$ cat src/rtl/sdram_arbiter.sv
// Arbitrates one SDRAM controller between a flash-emulator (SPI) port, a host port
// and periodic refresh. SPI has top priority; decisions are made only in IDLE.
module sdram_arbiter #(
  parameter int REFRESH_INTERVAL = 750,
  parameter int MAX_PENDING      = 3
) (
  input  logic        clk,
  input  logic        reset,
  input  logic        spi_enable,
  input  logic        spi_write_enable,
  input  logic [31:0] spi_addr,
  input  logic [15:0] spi_write_data,
  input  logic [1:0]  spi_write_mask,
  input  logic        spi_critical,
  input  logic        spi_refresh_inhibit,
  output logic        spi_data_valid,
  input  logic        host_enable,
  input  logic        host_write_enable,
  input  logic [31:0] host_addr,
  input  logic [15:0] host_write_data,
  input  logic [1:0]  host_write_mask,
  output logic        host_data_valid,
  output logic        mem_enable,
  output logic        mem_write_enable,
  output logic        mem_refresh,
  output logic [31:0] mem_addr,
  output logic [15:0] mem_write_data,
  output logic [1:0]  mem_write_mask,
  input  logic [15:0] mem_read_data,
  input  logic        mem_data_valid,
  output logic [15:0] read_data,
  output logic        refresh_overrun,
  output logic [1:0]  refresh_pending
);

  localparam logic [1:0] ST_IDLE    = 2'd0;
  localparam logic [1:0] ST_SPI     = 2'd1;
  localparam logic [1:0] ST_HOST    = 2'd2;
  localparam logic [1:0] ST_REFRESH = 2'd3;

  localparam int            TW         = $clog2(REFRESH_INTERVAL + 1);
  localparam logic [TW-1:0] TIMER_LAST = TW'(REFRESH_INTERVAL - 1);
  localparam logic [TW-1:0] TIMER_ONE  = TW'(1);
  localparam logic [1:0]    PEND_MAX   = 2'(MAX_PENDING);

  logic [1:0]    state_q,   state_d;
  logic [TW-1:0] timer_q,   timer_d;
  logic [1:0]    pending_q, pending_d;
  logic          overrun_q, overrun_d;
  logic          men_q,     men_d;
  logic          mwe_q,     mwe_d;
  logic          mref_q,    mref_d;
  logic [31:0]   maddr_q,   maddr_d;
  logic [15:0]   mwd_q,     mwd_d;
  logic [1:0]    mwm_q,     mwm_d;
  logic          wrap;
  logic          refresh_done;

  always_comb begin
    state_d   = state_q;
    men_d     = men_q;
    mwe_d     = mwe_q;
    mref_d    = mref_q;
    maddr_d   = maddr_q;
    mwd_d     = mwd_q;
    mwm_d     = mwm_q;
    overrun_d = overrun_q;
    pending_d = pending_q;

    wrap         = (timer_q == TIMER_LAST);
    timer_d      = wrap ? '0 : timer_q + TIMER_ONE;
    refresh_done = (state_q == ST_REFRESH) && mem_data_valid;

    case (state_q)
      ST_IDLE: begin
        if (spi_enable) begin
          state_d = ST_SPI;
          men_d   = 1'b1;
          mwe_d   = spi_write_enable;
          maddr_d = spi_addr;
          mwd_d   = spi_write_data;
          mwm_d   = spi_write_mask;
        end else if (pending_q != 2'd0 && !spi_refresh_inhibit && !spi_critical) begin
          state_d = ST_REFRESH;
          mref_d  = 1'b1;
        end else if (host_enable && !spi_critical) begin
          state_d = ST_HOST;
          men_d   = 1'b1;
          mwe_d   = host_write_enable;
          maddr_d = host_addr;
          mwd_d   = host_write_data;
          mwm_d   = host_write_mask;
        end
      end
      ST_SPI, ST_HOST, ST_REFRESH: begin
        if (mem_data_valid) begin
          state_d = ST_IDLE;
          men_d   = 1'b0;
          mwe_d   = 1'b0;
          mref_d  = 1'b0;
        end
      end
      default: state_d = ST_IDLE;
    endcase

    // A wrap landing on a refresh completion cancels out: token in, token out.
    case ({wrap, refresh_done})
      2'b10:   if (pending_q != PEND_MAX) pending_d = pending_q + 2'd1;
      2'b01:   pending_d = pending_q - 2'd1;
      default: pending_d = pending_q;
    endcase
    if (wrap && pending_q == PEND_MAX) overrun_d = 1'b1;
  end

  always_ff @(posedge clk or posedge reset) begin
    if (reset) begin
      state_q   <= ST_IDLE;
      timer_q   <= '0;
      pending_q <= '0;
      overrun_q <= 1'b0;
      men_q     <= 1'b0;
      mwe_q     <= 1'b0;
      mref_q    <= 1'b0;
      maddr_q   <= '0;
      mwd_q     <= '0;
      mwm_q     <= '0;
    end else begin
      state_q   <= state_d;
      timer_q   <= timer_d;
      pending_q <= pending_d;
      overrun_q <= overrun_d;
      men_q     <= men_d;
      mwe_q     <= mwe_d;
      mref_q    <= mref_d;
      maddr_q   <= maddr_d;
      mwd_q     <= mwd_d;
      mwm_q     <= mwm_d;
    end
  end

  assign spi_data_valid   = mem_data_valid && (state_q == ST_SPI);
  assign host_data_valid  = mem_data_valid && (state_q == ST_HOST);
  assign mem_enable       = men_q;
  assign mem_write_enable = mwe_q;
  assign mem_refresh      = mref_q;
  assign mem_addr         = maddr_q;
  assign mem_write_data   = mwd_q;
  assign mem_write_mask   = mwm_q;
  assign read_data        = mem_read_data;
  assign refresh_overrun  = overrun_q;
  assign refresh_pending  = pending_q;

endmodule

$ cat config.mk
export PLATFORM = asap7
export DESIGN_NAME = sdram_arbiter
export DESIGN_NICKNAME = d
export VERILOG_FILES = /design/src/rtl/sdram_arbiter.sv
export SDC_FILE = /design/constraint.sdc
export NUM_CORES = 1
export LEC_CHECK = 0
export BUFFER_PORTS_ARGS = -buffer_cell BUFx2_ASAP7_75t_R
export CORE_MARGIN = 1
export CORE_UTILIZATION = 53
export CORNER = BC
export DETAILED_ROUTE_END_ITERATION = 10
export GPL_TIMING_DRIVEN = 1
export PLACE_DENSITY = 0.87
export SLEW_MARGIN = 40
export SYNTH_ARGS = -nofsm -noshare
export SYNTH_HDL_FRONTEND = slang
export SYNTH_SLANG_ARGS = --single-unit
$ cat constraint.sdc
# times in ps, capacitances in fF
create_clock -name clk -period 348 [get_ports clk]
set_input_delay 87 -clock clk [delete_from_list [all_inputs] [get_ports clk]]
set_output_delay 87 -clock clk [all_outputs]
set_load 1 [all_outputs]
==> reports/results.md, run 1 <==
| Step | Item | Reported |
|---|---|---|
| outcome | Status | completed |
| sta | Post-Route Skew | 4.43 ps |
| yosys | Asr flop ratio synth | 100% |
| finish | Util after Layout | 70.5% |
| global routing | Largest net degree at the start of global routing | 69 |
| clocking | Clock-pin transition on the worst setup and hold timing paths | 24 ps |
| placed design | HPWL after detailed placement | 951 um |
| clocking | Cts repair resizes | 0 |
| power | Share of power burned in the clock network | 14.6% |
| routing | Number of violations reported at the end of detailed-routing iteration 0 | 114 |
| power | Power per cell area | 17300 nW/um2 |
| yosys | Distinct cell type count of the synthesized netlist | 26 |
| power | Net load switching power | 0.000447 W |
| clocking | CTS root buffer | BUFx2_ASAP7_75t_R |
| yosys | Synth Flop Type | DFFASRHQNx1_ASAP7_75t_R |
| yosys | Number of instances in the synthesized netlist | 434 |
| floorplan | X dimension of the die | 12.3 um |
| global routing | Wire length of the first global-routing pass | 1.96 mm |
| routing | Drt wl/cell | 1.71 um |
| power | Switch share | 35.7% |
| sta | FMAX | 3.95 GHz |
| power | Int Pwr | 0.000803 W |
| worst setup path | Sort of element at the end of the critical path | flip-flop |
| yosys | Area of the mapped netlist | 56.3 um2 |
| placed design | Port Buffers | 166 |
| yosys | Register bit count reported by yosys | 68 |
| yosys | Avg Synthesized Cell Area | 0.130 um2 |
| sta | Final worst path period share | 72.7% |
| worst hold path | Hold/Removal Path Class | flip-flop to flip-flop |
| clocking | Number of buffers inserted by hold repair at cts | 0 |
| floorplan | Starting Density | 54.9% |
| finish | Fill cell total of the finished layout | 552 |
| routing | Number of nets still failing antenna checks after routing | 0 |
| global routing | Number of global-route vias before repair | 4296 |
| routing | Drc violations | 0 |
| finish | Nets | 770 |
| power | Sequential share of power | 45.3% |
| sta | Final setup violation count | 0 |
| clocking | Bufs on Longest Clock Path | 2 |
| routing | Via count of the routed design | 4542 |
| finish | Share of layout cells above drive strength 1 | 38.9% |
| clocking | Number of CTS-inserted buffers | 9 |
| worst setup path | Worst Path Class, Setup | flip-flop to flip-flop |
| floorplan | Row count | 37 |
| yosys | Synth top area share | 45.8% |
| power | Largest voltage drop on the vdd net | 7.18 mV |
| floorplan | Die boundary height | 12.3 um |
| worst setup path | Required time of the critical path | 379 ps |
| sta | Pins Over Slew Limit | 0 |
| clocking | Buffer count from post-CTS setup fixing | 0 |
| clocking | Number of clock sinks | 68 |
| sta | RSZ-0062 raised after global routing | false |
| yosys | Ys Warns | 1 |
| sta | Setup TNS | 0 ps |
| clocking | Insertion delay to the later sink of the worst-skew pair | 45 ps |
| sta | Transition time of the tightest slew-check pin | 161 ps |
| floorplan | Number of top-level pins | 199 |
| worst setup path | Worst-path maximum fanout | 51 |
| routing | Vias per cell | 6.29 |
| routing | Number of iterations in the first detailed-routing pass | 3 |
| clocking | H-Tree Level Count | 3 |
| placed design | Routability-driven placement congestion ratio | 0.536 |
| worst setup path | Data arrival at the endpoint of the critical path | 284 ps |
| finish | Antenna cells | 0 |
| job | Maximum Capacitance Violations | 0 |
| yosys | Synth top area cells | DFFASRHQNx1_ASAP7_75t_R 46%, AOI21x1_ASAP7_75t_R 12%, OA211x2_ASAP7_75t_R 10% |
| clocking | CTS tree | built |
| sta | Final critical path time including I/O delays and setup | 253 ps |
| global routing | Total gr overflow | 0 |
| routing | Wirelength, routed | 1.23 mm |
| power | Combinational fraction of design power | 40.1% |
| floorplan | Die area | 151 um2 |
| floorplan | Core Region | 102 um2 |
| worst setup path | Startpoint types | flip-flop |
| sta | Number of failing hold endpoints at the final stage | 0 |
| yosys | Largest area contributor in the netlist | DFFASRHQNx1_ASAP7_75t_R |
| global routing | Gr usage total | 9.94% |
| finish | Syn-to-layout area delta | 28.5% |
| power | Static Leak | 34.9 nW |
| yosys | Register area share after synthesis | 45.8% |
| sta | Max-slew headroom at the worst pin | 49.6% |
==> worst max-delay path: stages (launching register included) <==
cell	delay [ps]
DFFASRHQNx1_ASAP7_75t_R	62
AO21x2_ASAP7_75t_R	32
AND3x2_ASAP7_75t_R	17
OA21x2_ASAP7_75t_R	45
OA211x2_ASAP7_75t_R	54
AOI21x1_ASAP7_75t_R	10
==> sequential cells by signal, summed over array words and instances, names as in the netlist, 2 cells and up <==
register and count:
mem_addr 32, mem_write_data 16, timer_q 10, mem_write_mask 2, refresh_pending 2, state_q 2
==> final cells by class <==
class,count,area [um2],share of cell area [%]
Tap cell,74,2.16,2.99
Inverter,117,5.16,7.14
Timing Repair Buffer,171,12.7,17.5
Multi-Input combinational cell,210,22.2,30.7
Clock inverter,1,0.0729,0.101
Tie cell,68,2.97,4.11
Clock buffer,13,1.31,1.82
Sequential cell,68,25.8,35.7
==> path summary, 6_finish.rpt <==
path                                                startpoint                           to  slack (ps)  cells after the start
worst max-delay path            refresh_pending[0]$_DFFE_PP0P_      mem_addr[4]$_DFFE_PP0P_          95                      5
worst min-delay path               refresh_overrun$_DFFE_PP0P_  refresh_overrun$_DFFE_PP0P_          38                      1
worst max register to register  refresh_pending[0]$_DFFE_PP0P_      mem_addr[4]$_DFFE_PP0P_          95                      5
worst min register to register     refresh_overrun$_DFFE_PP0P_  refresh_overrun$_DFFE_PP0P_          38                      1
max in group asynchronous                                reset         timer_q[5]$_DFF_PP0_         238                      2
min in group asynchronous                                reset     mem_addr[14]$_DFFE_PP0P_          69                      2
==> kinds of logic (layout without fill, tap and decap cells) <==
kind of cell    Yosys count  after routing  synth area share, %
buf+inv                 155            302                 14.7
compound gates          119            119                 24.6
simple gates             88             88                 14.0
flops                    68             68                 45.8
xor+xnor                  3              3                0.855
other cells               1             68               0.0777
==> layout by cell type, fill, tap and decap left out <==
master	instances
AO22x1_ASAP7_75t_R	1
INVx3_ASAP7_75t_R	2
AND4x2_ASAP7_75t_R	1
OR4x1_ASAP7_75t_R	4
OR5x1_ASAP7_75t_R	1
XNOR2x2_ASAP7_75t_R	1
BUFx2_ASAP7_75t_R	176
OAI21x1_ASAP7_75t_R	7
AND3x1_ASAP7_75t_R	9
OA211x2_ASAP7_75t_R	50
INVx2_ASAP7_75t_R	1
BUFx8_ASAP7_75t_R	2
BUFx3_ASAP7_75t_R	3
AO21x2_ASAP7_75t_R	1
OA21x2_ASAP7_75t_R	1
DFFASRHQNx1_ASAP7_75t_R	68
INVx1_ASAP7_75t_R	115
BUFx12_ASAP7_75t_R	1
AOI21x1_ASAP7_75t_R	57
OR3x1_ASAP7_75t_R	9
AO21x1_ASAP7_75t_R	1
NAND2x1_ASAP7_75t_R	55
OR4x2_ASAP7_75t_R	1
AND2x2_ASAP7_75t_R	5
XOR2x2_ASAP7_75t_R	2
AO32x1_ASAP7_75t_R	1
BUFx6f_ASAP7_75t_R	2
OR2x2_ASAP7_75t_R	2
TIEHIx1_ASAP7_75t_R	68
AND3x2_ASAP7_75t_R	1
==> power groups by stage <==
stage	sequential, W	combinational, W	clock, W
after floorplan	0.000563	0.000329	0
after global placement	0.000573	0.000495	0
after detailed placement	0.000577	0.000503	0
after CTS	0.000567	0.000504	0.000184
after global routing	0.000575	0.000528	0.000194
final	0.000567	0.000501	0.000183
==> per-layer routing <==
| metal | GRT usage (%) | vias up | wire length [um] |
|---|---|---|---|
| M1 | - | 1707 | - |
| M2 | 22.6 | 2361 | 413 |
| M3 | 17.2 | 361 | 527 |
| M4 | 4.95 | 109 | 200 |
| M5 | 4.81 | 4 | 91 |
| M6 | 0.0839 | 0 | 0 |
| M7 | 0 | - | 0 |
==> cells in the mapped netlist (4+ instances only) <==
| cell | number |
|---|---|
| OA211x2_ASAP7_75t_R | 50 |
| OR4x1_ASAP7_75t_R | 4 |
| NAND2x1_ASAP7_75t_R | 55 |
| AND2x2_ASAP7_75t_R | 5 |
| OAI21x1_ASAP7_75t_R | 7 |
| INVx1_ASAP7_75t_R | 117 |
| BUFx6f_ASAP7_75t_R | 5 |
| AND3x1_ASAP7_75t_R | 9 |
| AOI21x1_ASAP7_75t_R | 57 |
| DFFASRHQNx1_ASAP7_75t_R | 68 |
| OR3x1_ASAP7_75t_R | 9 |
| BUFx2_ASAP7_75t_R | 32 |
==> per-stage QoR <==
| stage | setup slack [ps] | hold slack (ps) | instance area (um2) | total power [W] | cells |
|---|---|---|---|---|---|
| floorplan | 131 | 35.9 | 59.2 | 0.000892 | 501 |
| global placement | 79.4 | 37.4 | 70.9 | 0.00107 | 708 |
| global route | 87.0 | 39.1 | 72.3 | 0.00130 | 722 |
| CTS | 105 | 38.0 | 72.3 | 0.00125 | 722 |
| finish | 95.1 | 38.0 | 72.3 | 0.00125 | 722 |
| detailed placement | 78.2 | 37.0 | 70.9 | 0.00108 | 708 |
(Power assumes the default switching activity.)
==> run 2, diff against run 1 <==
ABC_AREA = 1   (was default)
CORE_UTILIZATION = 50   (was 53)
PLACE_DENSITY = 0.82   (was 0.87)
clock period = 260 ps   (was 348 ps; I/O delays follow)
==> reports/results.md, run 2 <==
| Step | Item | Reported |
|---|---|---|
| outcome | Status | completed |
| floorplan | Die boundary height | 12.8 um |
| clocking | Clock-pin transition on the worst setup and hold timing paths | 17 ps |
| routing | Number of iterations in the first detailed-routing pass | 2 |
| worst setup path | Reg2reg start | state_q[1]$_DFFE_PP0P_ |
| worst setup path | Data arrival at the endpoint of the critical path | 168 ps |
| placed design | Routability-driven placement congestion ratio | 0.531 |
| sta | Final critical path time including I/O delays and setup | 233 ps |
| finish | Syn-to-layout area delta | 29.0% |
| global routing | Largest net degree at the start of global routing | 69 |
| worst setup path | Required time of the critical path | 195 ps |
| clocking | H-Tree Level Count | 3 |
| power | Power per cell area | 26300 nW/um2 |
| clocking | Insertion delay to the later sink of the worst-skew pair | 46 ps |
| floorplan | Row count | 39 |
| routing | Vias per cell | 6.06 |
| clocking | Bufs on Longest Clock Path | 2 |
| global routing | M2 layer usage reported by global route | 21.3% |
| worst setup path | Sort of element at the end of the critical path | output pin |
| yosys | Register area share after synthesis | 43.9% |
| finish | Share of layout cells above drive strength 1 | 44.6% |
| routing | M2 wire length | 453 um |
| worst setup path | Slowest stage cell, crit path | DFFASRHQNx1_ASAP7_75t_R |
| yosys | Area of the mapped netlist | 58.7 um2 |
| clocking | Number of buffers inserted by hold repair at cts | 0 |
| yosys | Avg Synthesized Cell Area | 0.127 um2 |
| routing | Wirelength, routed | 1.27 mm |
| worst setup path | Worst path top cell family by delay | flip-flops |
| routing | Number of nets still failing antenna checks after routing | 0 |
| worst setup path | Worst-path maximum fanout | 5 |
| yosys | Distinct cell type count of the synthesized netlist | 22 |
| worst setup path | Largest stage delay on the critical path | 59 ps |
| worst hold path | Hold/Removal Path Class | input pin to flip-flop |
| finish | Antenna cells | 0 |
| floorplan | Die area | 165 um2 |
| worst setup path | Launching instance or port of the critical path | state_q[1]$_DFFE_PP0P_ |
| floorplan | Number of top-level pins | 199 |
| job | Maximum Capacitance Violations | 0 |
| clocking | Buffer count from post-CTS setup fixing | 0 |
| clocking | Number of clock sinks | 68 |
| sta | Setup TNS | 0 ps |
| routing | Drc violations | 0 |
| worst setup path | Startpoint types | flip-flop |
| sta | Pins Over Slew Limit | 0 |
| finish | Nets | 799 |
| yosys | Most frequent cell after synthesis | INVx1_ASAP7_75t_R |
| finish | Leading cell types in the layout, fill and taps excluded | 167 x BUFx2_ASAP7_75t_R, 75 x INVx1_ASAP7_75t_R, 68 x DFFASRHQNx1_ASAP7_75t_R, 68 x TIEHIx1_ASAP7_75t_R, 64 x NAND2x1_ASAP7_75t_R |
| routing | Via count of the routed design | 4588 |
| clocking | CTS root buffer | BUFx4_ASAP7_75t_R |
| yosys | Leading cell types by count after synthesis | 76 x INVx1_ASAP7_75t_R, 68 x DFFASRHQNx1_ASAP7_75t_R, 64 x NAND2x1_ASAP7_75t_R, 56 x AND2x2_ASAP7_75t_R, 54 x AO21x1_ASAP7_75t_R |
| sta | RSZ-0062 raised after global routing | false |
| sta | Final setup violation count | 0 |
| yosys | Asr flop ratio synth | 100% |
| sta | Worst Hold Margin | 31.5 ps |
| floorplan | Core Region | 114 um2 |
| yosys | Largest area contributor in the netlist | DFFASRHQNx1_ASAP7_75t_R |
| clocking | CTS tree | built |
| sta | Max-slew headroom at the worst pin | 59.2% |
| routing | Routed M3 length | 573 um |
| routing | Number of violations reported at the end of detailed-routing iteration 0 | 148 |
| yosys | Ys Warns | 1 |
| clocking | Cts repair resizes | 0 |
| yosys | Synth top area share | 43.9% |
| clocking | Number of CTS-inserted buffers | 9 |
| worst setup path | Chain of cells forming the critical path | INVx1 -> AND3x1 -> BUFx2 |
| worst hold path | Start point of the worst hold path | host_write_enable |
| power | Static Leak | 39.4 nW |
| global routing | Global Route M4 Usage | 3.11% |
| worst setup path | Worst Path Class, Setup | flip-flop to output pin |
| finish | Max reg flops | 32 |
| global routing | Gr usage total | 9.43% |
| floorplan | X dimension of the die | 12.8 um |
| placed design | HPWL after detailed placement | 978 um |
| yosys | Synth top area cells | DFFASRHQNx1_ASAP7_75t_R 44%, NAND2x1_ASAP7_75t_R 9.5%, OA21x2_ASAP7_75t_R 9.0% |
| routing | M4 wire len | 157 um |
| power | Largest voltage drop on the vdd net | 11.7 mV |
| global routing | Wire length of the first global-routing pass | 2.02 mm |
| finish | Most common library cell in the layout ignoring fill and taps | BUFx2_ASAP7_75t_R |
| yosys | Synth Flop Type | DFFASRHQNx1_ASAP7_75t_R |
| sta | Final worst path period share | 89.5% |
| sta | FMAX | 4.30 GHz |
| floorplan | Starting Density | 51.6% |
| global routing | Total gr overflow | 0 |
| yosys | Number of instances in the synthesized netlist | 462 |
| global routing | Global-route M3 utilization | 17.8% |
| routing | Drt wl/cell | 1.68 um |
| placed design | Port Buffers | 166 |
| sta | Post-Route Skew | 2.84 ps |
| global routing | Number of global-route vias before repair | 4348 |
| yosys | Register bit count reported by yosys | 68 |
| global routing | Global routing's busiest layer | M2 |
| sta | Number of failing hold endpoints at the final stage | 0 |
| sta | Transition time of the tightest slew-check pin | 131 ps |
| worst setup path | Worst Path Buf+Inv | 2 |
run 2: cell types whose count changed after synthesis, moves of 41 or more:
| cell | before | now |
|---|---|---|
| OA21x2_ASAP7_75t_R | 1 | 52 |
| AOI21x1_ASAP7_75t_R | 57 | 7 |
| AND2x2_ASAP7_75t_R | 5 | 56 |
| AO21x1_ASAP7_75t_R | 1 | 54 |
| INVx1_ASAP7_75t_R | 117 | 76 |
| OA211x2_ASAP7_75t_R | 50 | 0 |
run 2: cell type report:
cell class	instances	area, um2
fillers	668	38.0
multi-input cells	279	26.6
flip-flops and latches	68	25.8
repair buffers	172	13.1
inverters	76	3.34
tie cells	68	2.97
well taps	78	2.27
clock buffers	13	1.52
clock inverters	3	0.233
run 2: routing by layer:
layer	part of all wire, %	vias up
M7	0	-
M6	0.079	0
M5	6.5	8
M4	12	125
M3	45	340
M2	36	2342
M1	-	1773
run 2: through the flow:
step                      area (um2)  setup slack (ps)  util (%)  power (W)  instances
final                           75.8              27.3      66.6    0.00199        757
after CTS                       75.8              26.4      66.6    0.00200        757
after detailed placement        74.0              53.9      65.1    0.00172        741
after global routing            75.8              20.3      66.6    0.00207        757
after global placement          74.0              55.7      65.1    0.00170        741
after floorplan                 61.6              67.7         -    0.00145        529
run 2: path summary, 6_finish.rpt:
path                                             endpoint  slack (ps)  cells past startpoint
setup / recovery                          host_data_valid          27                      3
hold / removal               mem_write_enable$_DFFE_PP0P_          32                      3
setup reg to reg                 mem_addr[22]$_DFFE_PP0P_          52                      7
hold reg to reg              mem_write_enable$_DFFE_PP0P_          39                      1
max in group asynchronous          state_q[1]$_DFFE_PP0P_         192                      3
min in group asynchronous  mem_write_data[15]$_DFFE_PP0P_          38                      3
run 2: logic make-up (layout without fill, tap and decap cells):
group / count (synthesis) / in the layout / synth area share, %
xor+xnor: 5 / 5 / 1.37
compound gates: 122 / 122 / 20.3
simple gates: 152 / 152 / 23.5
flops: 68 / 68 / 43.9
other cells: 1 / 68 / 0.0745
buf+inv: 114 / 264 / 10.8
run 2: tightest hold or removal path, stage by stage:
cell and delay [ps]:
BUFx2_ASAP7_75t_R 11, AOI21x1_ASAP7_75t_R 9, OAI22x1_ASAP7_75t_R 6
run 2: where the power goes:
part / leakage, nW / switching [W] / total, W / internal, W
sequential: 8.10 / 0.000135 / 0.000768 / 0.000633
clock: 1.35 / 0.000141 / 0.000286 / 0.000145
combinational: 29.9 / 0.000419 / 0.000939 / 0.000520
total: 39.4 / 0.000694 / 0.00199 / 0.00130
==> run 3, diff against run 2 <==
CTS_BUF_LIST = BUFx16f_ASAP7_75t_R   (was default)
==> reports/results.md, run 3 (synthesis results as in run 2) <==
| Step | Item | Reported |
|---|---|---|
| clocking | Insertion delay to the later sink of the worst-skew pair | 37 ps |
| floorplan | Number of top-level pins | 199 |
| sta | Worst Hold Margin | 38.9 ps |
| power | Share of power burned in the clock network | 22.8% |
| global routing | Number of global-route vias before repair | 4370 |
| finish | Leading cell types in the layout, fill and taps excluded | 166 x BUFx2_ASAP7_75t_R, 76 x INVx1_ASAP7_75t_R, 68 x DFFASRHQNx1_ASAP7_75t_R, 68 x TIEHIx1_ASAP7_75t_R, 64 x NAND2x1_ASAP7_75t_R |
| power | Switch share | 33.1% |
| routing | Wirelength, routed | 1.26 mm |
| routing | M4 wire len | 153 um |
| floorplan | Row count | 39 |
| sta | Setup TNS | 0 ps |
| worst setup path | Chain of cells forming the critical path | INVx1 -> AND3x1 -> BUFx2 |
| sta | RSZ-0062 raised after global routing | false |
| clocking | H-Tree Level Count | 3 |
| power | Largest voltage drop on the vdd net | 12.3 mV |
| sta | Final setup violation count | 0 |
| finish | Util after Layout | 68.0% |
| power | Combinational fraction of design power | 42.4% |
| worst setup path | Launching instance or port of the critical path | state_q[1]$_DFFE_PP0P_ |
| worst setup path | Sort of element at the end of the critical path | output pin |
| floorplan | Die boundary height | 12.8 um |
| clocking | Bufs on Longest Clock Path | 2 |
| worst setup path | R2r setup slk | 48 ps |
| worst setup path | Worst Path Buf+Inv | 2 |
| routing | Drt wl/cell | 1.67 um |
| placed design | Routability-driven placement congestion ratio | 0.531 |
| global routing | Wire length of the first global-routing pass | 2.01 mm |
| global routing | Largest net degree at the start of global routing | 69 |
| worst setup path | Largest stage delay on the critical path | 57 ps |
| worst setup path | Startpoint types | flip-flop |
| power | Int Pwr | 0.00148 W |
| finish | Antenna cells | 0 |
| placed design | HPWL after detailed placement | 978 um |
| outcome | Status | completed |
| worst setup path | Worst-path maximum fanout | 5 |
| routing | Via count of the routed design | 4543 |
| clocking | Buffer count from post-CTS setup fixing | 0 |
| power | Sequential share of power | 34.9% |
| placed design | Port Buffers | 166 |
| worst setup path | Count of cells along the worst register-to-register path | 7 |
| routing | Number of violations reported at the end of detailed-routing iteration 0 | 110 |
| power | Final total power | 0.00221 W |
| worst setup path | Data arrival at the endpoint of the critical path | 156 ps |
| clocking | CTS tree | built |
| sta | Post-Route Skew | 3.01 ps |
| worst setup path | Slowest stage cell, crit path | DFFASRHQNx1_ASAP7_75t_R |
| routing | Drc violations | 0 |
| finish | Syn-to-layout area delta | 31.7% |
| sta | Final worst path period share | 84.8% |
| routing | Highest Signal Layer | M6 |
| global routing | Total gr overflow | 0 |
| clocking | CTS root buffer | BUFx16f_ASAP7_75t_R |
| sta | Number of failing hold endpoints at the final stage | 0 |
| global routing | Gr usage total | 9.35% |
| worst setup path | Worst flop-to-flop path endpoint | mem_addr[15]$_DFFE_PP0P_ |
| worst hold path | Hold/Removal Path Class | flip-flop to flip-flop |
| routing | Number of nets still failing antenna checks after routing | 0 |
| finish | Share of layout cells above drive strength 1 | 44.5% |
| routing | Routed M3 length | 569 um |
| clocking | Number of buffers inserted by hold repair at cts | 0 |
| routing | Vias per cell | 6.00 |
| worst setup path | Required time of the critical path | 195 ps |
| power | Static Leak | 41.3 nW |
| finish | Fill cell total of the finished layout | 647 |
| finish | Max reg flops | 32 |
| job | Maximum Capacitance Violations | 0 |
| floorplan | Starting Density | 51.6% |
| clocking | Number of CTS-inserted buffers | 9 |
| worst setup path | Worst Path Class, Setup | flip-flop to output pin |
| floorplan | Core Region | 114 um2 |
| sta | Transition time of the tightest slew-check pin | 128 ps |
| placed design | Placed cell count | 741 |
| sta | FMAX | 4.53 GHz |
| power | Power per cell area | 28600 nW/um2 |
| routing | M2 wire length | 456 um |
| clocking | Cts repair resizes | 0 |
| floorplan | Die area | 165 um2 |
| sta | Final critical path time including I/O delays and setup | 221 ps |
| sta | Pins Over Slew Limit | 0 |
| finish | Nets | 799 |
| worst setup path | Crit path depth | 3 |
| power | Net load switching power | 0.000733 W |
| routing | Number of iterations in the first detailed-routing pass | 3 |
| finish | Most common library cell in the layout ignoring fill and taps | BUFx2_ASAP7_75t_R |
| sta | Max-slew headroom at the worst pin | 59.9% |
| worst setup path | Reg2reg start | state_q[1]$_DFFE_PP0P_ |
| clocking | Clock-pin transition on the worst setup and hold timing paths | 8 ps |
| floorplan | X dimension of the die | 12.8 um |
| clocking | Number of clock sinks | 68 |
| finish | Final cell count without fillers | 757 |
| worst setup path | Last element of the critical path | host_data_valid |
| worst setup path | Worst path top cell family by delay | flip-flops |
-- run 3: cell count changes in the layout (fill, tap and decap cells not counted), sizes merged --
cell  before  now
INV       79   83
BUF      185  181
-- run 3: worst min-delay path by stage --
| stage | start | endpoint | slack, ps | depth (start not counted) |
|---|---|---|---|---|
| 5_1_grt | mem_write_enable$_DFFE_PP0P_ | mem_write_enable$_DFFE_PP0P_ | 41 | 1 |
| 4_1_cts | mem_write_enable$_DFFE_PP0P_ | mem_write_enable$_DFFE_PP0P_ | 38 | 1 |
| 3_5_place_dp | mem_write_enable$_DFFE_PP0P_ | mem_write_enable$_DFFE_PP0P_ | 38 | 1 |
| 2_1_floorplan | mem_write_enable$_DFFE_PP0P_ | mem_write_enable$_DFFE_PP0P_ | 36 | 1 |
| 6_report | mem_write_enable$_DFFE_PP0P_ | mem_write_enable$_DFFE_PP0P_ | 39 | 1 |
| 3_3_place_gp | mem_write_enable$_DFFE_PP0P_ | mem_write_enable$_DFFE_PP0P_ | 38 | 1 |
-- run 3: final cells by class --
cell class / instances / area [um2] / share of cell area, %
multi-input cells: 279 / 26.6 / 34.3
flip-flops and latches: 68 / 25.8 / 33.3
repair buffers: 172 / 13.1 / 16.9
inverters: 76 / 3.34 / 4.32
tie cells: 68 / 2.97 / 3.85
clock buffers: 9 / 2.89 / 3.73
well taps: 78 / 2.27 / 2.94
clock inverters: 7 / 0.452 / 0.584
-- run 3: power groups by stage --
stage               Sequential [W]  Combinational (W)  Clock (W)
global route              0.000784           0.000986   0.000520
floorplan                 0.000764           0.000684          0
detailed placement        0.000777           0.000940          0
global placement          0.000776           0.000926          0
finish                    0.000772           0.000938   0.000504
CTS                       0.000773           0.000944   0.000507
-- run 3: metrics by stage --
stage	area [um2]	setup WS, ps
after floorplan	61.6	67.7
after global placement	74.0	55.7
after detailed placement	74.0	53.9
after CTS	77.3	38.2
after global routing	77.3	33.5
final	77.3	39.4
-- run 3: layer usage --
metal  GRT usage (%)  vias up
M1                 -     1773
M2              21.1     2318
M3              17.8      319
M4              3.11      125
M5              4.19        8
M6             0.152        0
M7                 0        -
